===== src/rtl/jump_move_if.sv =====
// Movement controller bundle: per-tick key/collision inputs and
// registered movement outputs.
interface jump_move_if #(
  parameter int TICK_W = 11
);
  logic              frame_tick;
  logic [3:0]        arrow;
  logic [3:0]        collision;
  logic              enable_jump;
  logic [3:0]        move_dir;
  logic [1:0]        jump_state;
  logic              airborne;
  logic [TICK_W-1:0] jump_cnt;

  modport master (
    output frame_tick, arrow, collision, enable_jump,
    input  move_dir, jump_state, airborne, jump_cnt
  );

  modport slave (
    input  frame_tick, arrow, collision, enable_jump,
    output move_dir, jump_state, airborne, jump_cnt
  );
endinterface


===== src/rtl/jump_move_ctrl.sv =====
// Tick-driven jump FSM with apex hang, coyote time and head-bump abort.
// Optional DOUBLE_JUMP_EN macro adds one air jump per airborne period.
module jump_move_ctrl #(
  parameter int TICK_W         = 11,
  parameter int JUMP_TICKS_MAX = 30,
  parameter int JUMP_TICKS_MIN = 8,
  parameter int APEX_TICKS     = 3,
  parameter int COYOTE_TICKS   = 4
) (
  input logic        clk,
  input logic        rst_n,
  jump_move_if.slave bus
);

  typedef enum logic [1:0] {
    GROUND = 2'd0,
    RISE   = 2'd1,
    APEX   = 2'd2,
    FALL   = 2'd3
  } st_t;

  localparam logic [TICK_W-1:0] MAX_M1 =
    TICK_W'(JUMP_TICKS_MAX - 1);
  localparam logic [TICK_W-1:0] MIN_M1 =
    TICK_W'(JUMP_TICKS_MIN - 1);
  localparam logic [TICK_W-1:0] APEX_M1 =
    TICK_W'((APEX_TICKS > 0) ? APEX_TICKS - 1 : 0);
  localparam logic [TICK_W-1:0] COY =
    TICK_W'(COYOTE_TICKS);
  localparam logic [TICK_W-1:0] SAT = '1;

  st_t               st_q, st_d;
  logic [TICK_W-1:0] cnt_q, cnt_d;
  // apex hang timer in APEX, coyote countdown in FALL
  logic [TICK_W-1:0] tmr_q, tmr_d;
  logic              prev_q;
  logic [3:0]        dir_q, dir_d;
  logic              jedge;
  logic              rise_end;
`ifdef DOUBLE_JUMP_EN
  logic              air_q, air_d;
`endif

  always_comb begin
    st_d  = st_q;
    cnt_d = cnt_q;
    tmr_d = tmr_q;
`ifdef DOUBLE_JUMP_EN
    air_d = air_q;
`endif
    jedge = bus.arrow[3] & ~prev_q & bus.enable_jump;
    rise_end = (cnt_q == MAX_M1) |
               (~bus.arrow[3] & (cnt_q >= MIN_M1));
    unique case (st_q)
      GROUND: begin
`ifdef DOUBLE_JUMP_EN
        air_d = 1'b0;
`endif
        if (jedge & ~bus.collision[3]) begin
          st_d  = RISE;
          cnt_d = '0;
        end else if (~bus.collision[2]) begin
          st_d  = FALL;
          tmr_d = COY;
        end
      end
      RISE: begin
        if (bus.collision[3]) begin
          st_d  = FALL;
          tmr_d = '0;
`ifdef DOUBLE_JUMP_EN
        end else if (jedge & ~air_q) begin
          st_d  = RISE;
          cnt_d = '0;
          air_d = 1'b1;
`endif
        end else if (rise_end) begin
          st_d  = (APEX_TICKS == 0) ? FALL : APEX;
          tmr_d = '0;
        end else if (cnt_q != SAT) begin
          cnt_d = cnt_q + 1'b1;
        end
      end
      APEX: begin
        if (bus.collision[2]) begin
          st_d = GROUND;
`ifdef DOUBLE_JUMP_EN
        end else if (jedge & ~air_q & ~bus.collision[3]) begin
          st_d  = RISE;
          cnt_d = '0;
          air_d = 1'b1;
`endif
        end else if (tmr_q >= APEX_M1) begin
          st_d  = FALL;
          tmr_d = '0;
        end else begin
          tmr_d = tmr_q + 1'b1;
        end
      end
      FALL: begin
        if (bus.collision[2]) begin
          st_d = GROUND;
        end else if (jedge & (tmr_q != '0) &
                     ~bus.collision[3]) begin
          st_d  = RISE;
          cnt_d = '0;
`ifdef DOUBLE_JUMP_EN
        end else if (jedge & ~air_q & ~bus.collision[3]) begin
          st_d  = RISE;
          cnt_d = '0;
          air_d = 1'b1;
`endif
        end else if (tmr_q != '0) begin
          tmr_d = tmr_q - 1'b1;
        end
      end
      default: st_d = GROUND;
    endcase
    dir_d = {
      st_d == RISE,
      st_d == FALL,
      bus.arrow[1] & ~bus.arrow[0] & ~bus.collision[1],
      bus.arrow[0] & ~bus.arrow[1] & ~bus.collision[0]
    };
  end

  always_ff @(posedge clk) begin
    if (!rst_n) begin
      st_q   <= GROUND;
      cnt_q  <= '0;
      tmr_q  <= '0;
      prev_q <= 1'b0;
      dir_q  <= '0;
`ifdef DOUBLE_JUMP_EN
      air_q  <= 1'b0;
`endif
    end else if (bus.frame_tick) begin
      st_q   <= st_d;
      cnt_q  <= cnt_d;
      tmr_q  <= tmr_d;
      prev_q <= bus.arrow[3];
      dir_q  <= dir_d;
`ifdef DOUBLE_JUMP_EN
      air_q  <= air_d;
`endif
    end
  end

  assign bus.move_dir   = dir_q;
  assign bus.jump_state = st_q;
  assign bus.airborne   = (st_q != GROUND);
  assign bus.jump_cnt   = cnt_q;

endmodule


===== src/flat_wrapper.sv =====
// flat-port wrapper written by rule: the top's interface ports become plain ports
module jump_move_ctrl_flat 
#(
  parameter int TICK_W         = 11,
  parameter int JUMP_TICKS_MAX = 30,
  parameter int JUMP_TICKS_MIN = 8,
  parameter int APEX_TICKS     = 3,
  parameter int COYOTE_TICKS   = 4
)
  (clk, rst_n, bus_frame_tick, bus_arrow, bus_collision, bus_enable_jump, bus_move_dir, bus_jump_state, bus_airborne, bus_jump_cnt);
  jump_move_if #(.TICK_W(TICK_W)) bus_i ();
  input logic clk;
  input logic rst_n;
  input wire logic [$bits(bus_i.frame_tick)-1:0] bus_frame_tick;
  input wire logic [$bits(bus_i.arrow)-1:0] bus_arrow;
  input wire logic [$bits(bus_i.collision)-1:0] bus_collision;
  input wire logic [$bits(bus_i.enable_jump)-1:0] bus_enable_jump;
  output wire logic [$bits(bus_i.move_dir)-1:0] bus_move_dir;
  output wire logic [$bits(bus_i.jump_state)-1:0] bus_jump_state;
  output wire logic [$bits(bus_i.airborne)-1:0] bus_airborne;
  output wire logic [$bits(bus_i.jump_cnt)-1:0] bus_jump_cnt;
  assign bus_i.frame_tick = bus_frame_tick;
  assign bus_i.arrow = bus_arrow;
  assign bus_i.collision = bus_collision;
  assign bus_i.enable_jump = bus_enable_jump;
  assign bus_move_dir = bus_i.move_dir;
  assign bus_jump_state = bus_i.jump_state;
  assign bus_airborne = bus_i.airborne;
  assign bus_jump_cnt = bus_i.jump_cnt;
  jump_move_ctrl #(.TICK_W(TICK_W), .JUMP_TICKS_MAX(JUMP_TICKS_MAX), .JUMP_TICKS_MIN(JUMP_TICKS_MIN), .APEX_TICKS(APEX_TICKS), .COYOTE_TICKS(COYOTE_TICKS)) u_core (.clk(clk), .rst_n(rst_n), .bus(bus_i));
endmodule

===== config.mk =====
export PLATFORM = ihp-sg13g2
export DESIGN_NAME = jump_move_ctrl_flat
export DESIGN_NICKNAME = d
export VERILOG_FILES = /design/src/rtl/jump_move_if.sv /design/src/rtl/jump_move_ctrl.sv /design/src/flat_wrapper.sv
export SDC_FILE = /design/constraint.sdc
export NUM_CORES = 1
export LEC_CHECK = 0
export ABC_AREA = 1
export BUFFER_PORTS_ARGS = -buffer_cell sg13g2_buf_2
export CORE_ASPECT_RATIO = 1.4
export CORE_MARGIN = 24
export CORE_UTILIZATION = 59
export CTS_BUF_LIST = sg13g2_buf_4
export CTS_CLUSTER_DIAMETER = 100
export DETAILED_ROUTE_END_ITERATION = 12
export GPL_TIMING_DRIVEN = 0
export PLACE_DENSITY = 0.83
export SYNTH_ARGS = -nofsm -noshare
export SYNTH_HDL_FRONTEND = slang
export SYNTH_SLANG_ARGS = --single-unit
export TNS_END_PERCENT = 5

===== constraint.sdc =====
create_clock -name clk -period 1.44 [get_ports clk]
set_input_delay 0.072 -clock clk [delete_from_list [all_inputs] [get_ports clk]]
set_output_delay 0.072 -clock clk [all_outputs]
set_load 0.02 [all_outputs]

==> qor.txt, run 1 <==
Status: finished clean
Synth Cell Area: 0.00343 sq mm
Design Power: 1.96 mW
Residual DRC: 0
# IOs: 30
Routed vias: 1947
Power Density: 451 mW/mm^2
VDD IR max: 4720 uV
Fin crit period: 1.40 ns
Crit share post-route: 97.4%
CTS HTree Levels: 3
Worst Setup End Kind: register
Hold Path Class: in2reg
Max-fanout violation count: 0
Buffers on Ports: 26
Critical path fanouts, max: 7
Drt total wl: 6.89 mm
Final setup violation count: 0
Gr usage total: 6.08%
Leak: 103 nW
Worst-margin pin slew: 0.202 ns
Hold path depth: 3
Final global-route overflow total: 0
Mean Syn Cell Area: 12.7 sq um
Drt first pass iters: 4
Avg WL per Cell: 18.9 um
Die Y: 138 um
Inserted Clock Buffers: 9
Worst Path Required: 1.54 ns
# Taps: 0
Synth Register Bits: 29
Kind of critical path: reg2reg
Reg2reg start: u_core.bus.jump_cnt[1]
MaxCap Viol Count: 0
Share of cells above drive strength 1: 26.1%
Global-route wire length before repair: 10.4 mm
Synthesized instance count: 271
Vias/cell: 5.35
Reg area: 0.00144 sq mm
Slew HR: 91.9%
Critical path, cell by cell: nand2_2 -> nor2b_2 -> nand4_1 -> buf_2 -> nor3_2 -> nand3_1 -> buf_2 -> nor2b_2 -> nand2_1 -> nand2_2 -> nor2b_1
Initial antenna violation count: 0
Routed Antenna Nets: 0
Final nets: 375
Yosys warns: 1
DRT iter0 DRCs: 123
Die area: 0.0155 sq mm
Worst clock skew: 0.00560 ns
Final hold vios: 0
Largest net degree at the start of global routing: 9
Layout area overhead: 26.9%
CTS Sinks: 29
R2R depth: 11
Hold Crit Start: bus_arrow[0]
Crit path launch type: register
Worst-Skew Late Latency: 0.22 ns
Finished Cell Area: 0.00436 sq mm
Achievable Freq: 713 MHz
Post-CTS Hold Buffers: 0
Cell Area, Placed: 0.00393 sq mm
Reg2reg setup slack: 0.04 ns
Crit-path max cell delay: 0.20 ns
CTS tree: done
Antenna cell count: 0
Core Footprint: 0.00559 sq mm
Filler instances: 249
Hold endpoint: u_core.bus.move_dir[0]
Slowest cell on crit path: dfrbpq_2
Sequential fraction of the synthesis area: 41.4%
Max Buffers Root-to-Sink: 2
Area of the multi-input gates: 0.00175 sq mm
Vias in the first global route: 1737
Clk slew on worst S/H paths: 0.04 ns
Post-synthesis cell type count: 25
Horiz. Die Dim: 112 um
Initial core utilization: 61.4%
Fin. max-slew vios: 0
Root Driver: buf_4
Std cell rows: 23
Final HPWL DP: 5.15 mm
Critical Path AT: 1.50 ns
Routability Congestion: 0.501
Reg2reg end: u_core.bus.jump_cnt[6]
==> state kept, by name (all words and copies together), names as in the netlist <==
register and count:
u_core.prev_q 1, u_core.bus.jump_cnt 11, u_core.tmr_q 11, u_core.bus.move_dir 4
u_core.bus.jump_state 2
==> cell usage after synthesis (all sizes together) <==
library cell	n	area, sq um
dfrbpq	29	1420
inv	41	238
nand2b	4	36.3
nand3	16	145
a21o	1	12.7
tiehi	1	7.26
buf	7	70.8
nand3b	2	25.4
nor2b	11	107
nor2	26	207
a21oi	33	299
xnor2	2	29.0
nand2	68	533
or3	1	12.7
o21ai	15	136
nor3	8	87.1
nand4	6	65.3
==> critical path: cells and delay by family, from the launching register on <==
family / cells / cell delay, ns
and+or+nand+nor: 9 / 0.85
buffers and inverters: 2 / 0.25
DFF: 1 / 0.20
==> per-stage QoR <==
stage               cells  TNS, ns  utilization [%]  hold slack, ns  setup slack [ns]
finish                364        0             77.9          0.0466            0.0367
detailed placement    333    -4.80             70.3           0.269            -0.344
global placement      325   -0.536             69.2           0.264           -0.0530
global route          364   -0.413             77.9          0.0421           -0.0555
floorplan             299        0                -           0.184            0.0953
CTS                   349  -0.0140             74.4          0.0352           -0.0110
==> layout make-up <==
cell class,count,share of cell area [%]
Buffer,7,1.62
Sequential cell,29,33.0
Tie cell,29,4.83
Inverter,41,5.66
Clock buffer,9,3.00
Timing Repair Buffer,53,11.3
Clock inverter,3,0.375
Multi-Input combinational cell,193,40.1
==> cell families after synthesis <==
family / after synthesis / share of synthesized area (%)
simple gates: 142 / 35.5
flops: 29 / 41.4
other cells: 1 / 0.211
xor+xnor: 2 / 0.846
compound gates: 49 / 13.1
buf+inv: 48 / 8.99
==> power by group <==
part | internal, mW | total [mW] | switching (mW)
clock network | 0.234 | 0.436 | 0.201
logic | 0.138 | 0.340 | 0.201
registers | 1.16 | 1.19 | 0.0294
total | 1.53 | 1.96 | 0.432
==> how the worst max path moves through the flow <==
| stage | startpoint | endpoint | slack (ns) |
|---|---|---|---|
| after floorplan | u_core.bus.jump_cnt[1] | u_core.bus.jump_cnt[7] | 0.1 |
| after global placement | u_core.bus.jump_cnt[1] | u_core.bus.jump_cnt[7] | -0.05 |
| after detailed placement | u_core.bus.jump_state[1] | u_core.tmr_q[8] | -0.34 |
| after CTS | u_core.bus.jump_state[1] | u_core.tmr_q[8] | -0.01 |
| after global routing | u_core.bus.jump_cnt[1] | u_core.bus.jump_cnt[5] | -0.06 |
| final | u_core.bus.jump_cnt[1] | u_core.bus.jump_cnt[6] | 0.04 |
==> timing repair <==
| action | CTS | global route |
|---|---|---|
| setup buffers | 4 | 15 |
| setup endpoints to repair | 20 | 18 |
| gates resized for setup | 16 | 25 |
| pin swaps | 3 | 14 |
==> metal layers <==
| metal | wire length, um | track usage (%) |
|---|---|---|
| Metal5 | 0 | 0 |
| Metal2 | 4120 | 17.6 |
| Metal3 | 2400 | 7.62 |
| Metal4 | 372 | 0.240 |
==> layout by cell type, fill, tap and decap left out, types with 2 or more instances in the layout <==
cell type and count:
nor2_2 8, nor2b_2 4, buf_4 10, buf_1 24, buf_2 31, tiehi 29
a21oi_1 32, buf_8 4, xnor2_1 2, inv_2 6, nand2_2 17, nand4_1 6
nand2_1 51, nand3_1 16, dfrbpq_1 19, nand2b_1 4, inv_1 37, nor2_1 18
o21ai_1 15, dfrbpq_2 10, nor3_2 3, nand3b_1 2, nor2b_1 7, nor3_1 5
Note: power is estimated with default switching activity, not from simulation.
==> run 2, diff against run 1 <==
- CORE_UTILIZATION: 59 -> 53
- PLACE_DENSITY: 0.83 -> 0.79
- clock period: 1.44 -> 1.2 ns (I/O delays scaled with it)
==> qor.txt, run 2 (same netlist as run 1, synthesis figures left out) <==
Worst Path Buf+Inv: 5 (+3)
Die area: 0.0166 sq mm (+6.9%)
Vias in the first global route: 1994 (+15%)
CTS tree: done
Drt first pass iters: 4 (unchanged)
Crit path launch type: register
Clk slew on worst S/H paths: 0.04 ns (about the same)
PnR worst setup slack: -0.138 ns (-0.174 ns)
Max-fanout violation count: 0 (unchanged)
Dpl ws: -0.607 ns (-0.263 ns)
Final global-route overflow total: 0 (unchanged)
Top routing layer in use: Metal4
VDD IR max: 5310 uV (+12%)
Worst Path Required: 1.30 ns (-0.24 ns)
CTS HTree Levels: 3 (unchanged)
# IOs: 30 (unchanged)
Leak: 121 nW (+17%)
Crit share post-route: 111% (+14 points)
Horiz. Die Dim: 116 um (+3.2%)
Filler instances: 268 (+7.6%)
Buffers on Ports: 26 (unchanged)
DRT Metal2 WL: 4.47 mm (+8.5%)
Max Buffers Root-to-Sink: 2 (unchanged)
Avg WL per Cell: 20.1 um (+6.3%)
Routability Congestion: 0.499 (-0.44%)
Worst Setup End Kind: register
Final hold vios: 0 (unchanged)
Worst-Skew Late Latency: 0.23 ns (about the same)
Final HPWL DP: 5.25 mm (+1.9%)
Critical path fanouts, max: 8 (+1)
Metal4 wire len: 725 um (+95%)
Std cell rows: 24 (+4.3%)
Achievable Freq: 748 MHz (+4.9%)
Worst path most repeated cell: nand3_1
Inserted Clock Buffers: 9 (unchanged)
Slew HR: 90.2% (-1.8 points)
Routed Antenna Nets: 0 (unchanged)
Initial antenna violation count: 0 (unchanged)
Fin crit period: 1.34 ns (-0.0657 ns)
Family with the most delay on the worst path: simple AND/OR/NAND/NOR gates
Fin. max-slew vios: 0 (unchanged)
Worst clock skew: 0.00824 ns (+0.00264 ns)
Design Power: 2.47 mW (+26%)
Initial core utilization: 55.9% (-5.5 points)
Finished Cell Area: 0.00472 sq mm (+8.4%)
Slowest cell on crit path: dfrbpq_2
Status: complete, but fails checks
CTS Sinks: 29 (unchanged)
Crit-path max cell delay: 0.19 ns (about the same)
Antenna cell count: 0 (unchanged)
Vias/cell: 5.47 (+2.2%)
Critical Path AT: 1.44 ns (-0.06 ns)
Worst hold slack: 0.0221 ns (-0.0245 ns)
Critical path, cell by cell: buf_1 -> inv_1 -> nor3_2 -> nand3_1 -> buf_1 -> nand3_1 -> nand2_2 -> nand3_1 -> buf_8 -> buf_16 -> nand2_2 -> nand2_1 -> nor2b_2
Die Y: 143 um (+3.6%)
Core Footprint: 0.00614 sq mm (+9.8%)
Root Driver: buf_4
Cell Area, Placed: 0.00394 sq mm (+0.14%)
Most frequent cells in the layout: nand2_1 (45), buf_1 (38), inv_1 (38)
Largest net degree at the start of global routing: 9 (unchanged)
# Taps: 0 (unchanged)
Final setup violation count: 23 (+23)
Routed wl Metal3: 2.62 mm (+9.0%)
Global-route wire length before repair: 12.4 mm (+19%)
Worst-margin pin slew: 0.247 ns (+0.0448 ns)
Residual DRC: 0 (unchanged)
MaxCap Viol Count: 0 (unchanged)
Failing checks: negative setup slack
Commonest non-fill, non-tap cell in the layout: nand2_1
Layout area overhead: 37.6%
Hold Path Class: in2reg
Share of cells above drive strength 1: 32.5% (+6.4 points)
RSZ-0062 raised after global routing: yes
Power Density: 522 mW/mm^2 (+16%)
Routed vias: 2121 (+8.9%)
Kind of critical path: reg2reg
Drt total wl: 7.81 mm (+13%)
Final nets: 395 (+5.3%)
DRT iter0 DRCs: 174 (+41%)
Gr usage total: 6.77% (+0.69 points)
## run 2: cell types whose count changed in the layout (fill, tap and decap cells not counted), sizes merged
cell | before | now
buf | 69 | 88
inv | 44 | 48
dlygate4sd3 | 0 | 1
## run 2: final timing paths
kind | startpoint | to | slack, ns | depth (start not counted)
min reg2reg | u_core.bus.move_dir[2] | u_core.bus.move_dir[2] | 0.31 | 2
max reg2reg | u_core.bus.jump_cnt[0] | u_core.bus.jump_cnt[1] | -0.14 | 13
max | u_core.bus.jump_cnt[0] | u_core.bus.jump_cnt[1] | -0.14 | 13
min | bus_arrow[0] | u_core.bus.move_dir[0] | 0.02 | 3
## run 2: repair_timing
item                       in CTS  in global routing
pin swaps                      23                 12
setup endpoints to repair      25                 24
gates cloned                    0                  0
setup buffers                  39                  0
hold buffers                    1                  0
hold endpoints to repair        1                  0
resized for setup              53                 23
## run 2: per-layer routing
layer | GRT usage (%) | up-vias
Metal4 | 0.204 | 0
Metal2 | 21.1 | 917
Metal5 | 0 | -
Metal1 | - | 1090
Metal3 | 7.83 | 114
## run 2: cell type report
cell class	instances	area, sq um	area share (%)
repair buffers	73	720	15.3
inverters	41	259	5.49
multi-input cells	193	1830	38.8
tie cells	29	210	4.46
clock buffers	9	131	2.77
plain buffers	7	85.3	1.81
flip-flops and latches	29	1450	30.6
clock inverters	7	38.1	0.807
## run 2: per-stage QoR
stage,instances,setup TNS [ns],util (%)
floorplan,299,-1.41,-
global placement,325,-5.45,63.2
detailed placement,333,-10.24,64.1
CTS,388,-0.760,75.6
global route,388,-3.96,76.9
finish,388,-1.60,76.9
## run 2: power breakdown
part           switching [mW]  total, mW  internal (mW)
clock network           0.263      0.555          0.291
logic                   0.278      0.486          0.208
registers              0.0346       1.43           1.39
## run 2: worst reg2reg max path: stages, from the launching register on
cell	delay, ns
dfrbpq_2	0.19
buf_1	0.07
inv_1	0.09
nor3_2	0.06
nand3_1	0.06
buf_1	0.09
nand3_1	0.10
nand2_2	0.07
nand3_1	0.13
buf_8	0.12
buf_16	0.08
nand2_2	0.03
nand2_1	0.07
nor2b_2	0.06
==> run 3, diff against run 2 <==
--- a/config.mk
+++ b/config.mk
@@ -17,2 +17,3 @@
 export PLACE_DENSITY = 0.79
+export SKIP_LAST_GASP = 1
 export SYNTH_ARGS = -nofsm -noshare
==> constraint.sdc (replaced) <==
create_clock -name clk -period 1.2 [get_ports clk]
set_input_delay 0.12 -clock clk [delete_from_list [all_inputs] [get_ports clk]]
set_output_delay 0.12 -clock clk [all_outputs]
set_load 0.02 [all_outputs]
==> qor.txt, run 3 (same netlist as run 1, synthesis figures left out) <==
Status: complete, but fails checks
Failing checks: negative setup slack
MaxCap Viol Count: 0 (unchanged)
Hold endpoint: u_core.prev_q
Die area: 0.0166 sq mm (unchanged)
DRT iter0 DRCs: 211 (+21%)
Critical path fanouts, max: 8 (unchanged)
Post-CTS Hold Buffers: 0 (-1)
PnR worst setup slack: -0.149 ns (-0.0111 ns)
Final HPWL DP: 5.25 mm (unchanged)
Initial antenna violation count: 0 (unchanged)
Max-fanout violation count: 0 (unchanged)
Buffers on Ports: 26 (unchanged)
R2R depth: 12 (-1)
Vias/cell: 5.42 (-0.78%)
Final nets: 394 (-0.25%)
Critical Path AT: 1.44 ns (about the same)
Core Footprint: 0.00614 sq mm (unchanged)
Drt total wl: 7.61 mm (-2.6%)
Fin. max-slew vios: 0 (unchanged)
# IOs: 30 (unchanged)
Reg2reg setup slack: -0.15 ns (about the same)
Dpl ws: -0.607 ns (unchanged)
Kind of critical path: reg2reg
Final core utilization: 74.9% (-2.0 points)
Slew HR: 91.2% (+1.0 points)
Inserted Clock Buffers: 9 (unchanged)
Final global-route overflow total: 0 (unchanged)
Final hold vios: 0 (unchanged)
Largest net degree at the start of global routing: 9 (unchanged)
Worst clock skew: 0.00779 ns (-0.000448 ns)
Fin crit period: 1.35 ns (+0.0111 ns)
Achievable Freq: 742 MHz (-0.82%)
CTS Sinks: 29 (unchanged)
Root Driver: buf_4
Hold path depth: 2 (-1)
Final setup violation count: 24 (+4.3%)
Worst-margin pin slew: 0.221 ns (-0.0261 ns)
Power Density: 529 mW/mm^2 (+1.2%)
Routed Antenna Nets: 0 (unchanged)
Residual DRC: 0 (unchanged)
Most frequent cells in the layout: inv_1 (43), nand2_1 (43), buf_1 (42)
Clk slew on worst S/H paths: 0.04 ns (about the same)
Routed vias: 2099 (-1.0%)
Reg2reg start: u_core.tmr_q[0]
Die Y: 143 um (unchanged)
CTS HTree Levels: 3 (unchanged)
Routability Congestion: 0.499 (unchanged)
Vias in the first global route: 1964 (-1.5%)
Hold Crit Start: bus_frame_tick
Avg WL per Cell: 19.7 um (-2.3%)
Worst-Skew Late Latency: 0.23 ns (about the same)
Layout area overhead: 34.0%
Design Power: 2.43 mW (-1.4%)
Hold Path Class: in2reg
Share of cells above drive strength 1: 28.2% (-4.3 points)
Max Buffers Root-to-Sink: 2 (unchanged)
Horiz. Die Dim: 116 um (unchanged)
Antenna cell count: 0 (unchanged)
Reg2reg end: u_core.tmr_q[6]
Crit share post-route: 112% (+0.92 points)
Initial core utilization: 55.9% (unchanged)
Global-route wire length before repair: 12.1 mm (-2.7%)
Drt first pass iters: 4 (unchanged)
Std cell rows: 24 (unchanged)
Crit path launch type: register
Filler instances: 293 (+9.3%)
Worst Path Required: 1.29 ns (about the same)
Gr usage total: 6.62% (-0.15 points)
# Taps: 0 (unchanged)
VDD IR max: 3770 uV (-29%)
Leak: 122 nW (+1.3%)
Worst Setup End Kind: register
CTS tree: done
RSZ-0062 raised after global routing: yes
run 3: final cells by class:
class	count	area [sq um]	area share (%)
sequential	29	1440	31.3
buffer	7	85.3	1.85
tie	29	210	4.57
clock inverter	7	38.1	0.828
inverter	41	243	5.28
timing repair buffer	72	648	14.1
multi-input combinational	193	1810	39.2
clock buffer	9	131	2.84
run 3: how the worst max path moves through the flow:
stage,from,endpoint,slack [ns],depth (start not counted)
after floorplan,u_core.bus.jump_cnt[0],u_core.bus.jump_cnt[7],-0.13,10
after global placement,u_core.bus.jump_cnt[1],u_core.bus.jump_cnt[7],-0.30,10
after detailed placement,u_core.tmr_q[1],u_core.tmr_q[2],-0.61,12
after CTS,u_core.bus.jump_cnt[1],u_core.bus.jump_cnt[7],-0.07,14
after global routing,u_core.bus.jump_cnt[0],u_core.bus.jump_cnt[6],-0.27,10
final,u_core.tmr_q[0],u_core.tmr_q[6],-0.15,12
run 3: worst max-delay path, cell delays in order, from the launching register on:
cell      delay, ns
dfrbpq_1       0.22
nor3_2         0.12
nand2_2        0.09
nor2_2         0.08
nand2_2        0.07
a21oi_1        0.12
nor2b_2        0.06
nand2_2        0.05
buf_8          0.09
buf_8          0.07
buf_8          0.07
o21ai_1        0.07
a21oi_1        0.09
run 3: stage by stage:
stage	hold slack, ns	setup TNS [ns]	area (sq um)	cells
2_1_floorplan	0.232	-1.41	3640	299
3_3_place_gp	0.288	-5.45	3880	325
3_5_place_dp	0.280	-10.24	3940	333
4_1_cts	0.0345	-1.00	4570	387
5_1_grt	0.0271	-5.25	4600	387
6_report	0.0499	-2.43	4600	387
run 3: layer usage:
layer / share of wire (%) / global-route usage, % / routed length, um
Metal5: 0 / 0 / 0
Metal4: 7.7 / 0.380 / 585
Metal3: 34 / 7.64 / 2620
Metal2: 58 / 20.4 / 4400
run 3: timing repair:
action,in CTS,in global routing
setup endpoints to repair,25,24
setup buffers,39,1
pin swaps,22,4
cloned,0,0
gates resized for setup,45,9
run 3: power by group:
part / switching [mW] / internal (mW) / total, mW
Sequential: 0.0336 / 1.39 / 1.42
Combinational: 0.267 / 0.193 / 0.460
Clock: 0.259 / 0.291 / 0.550
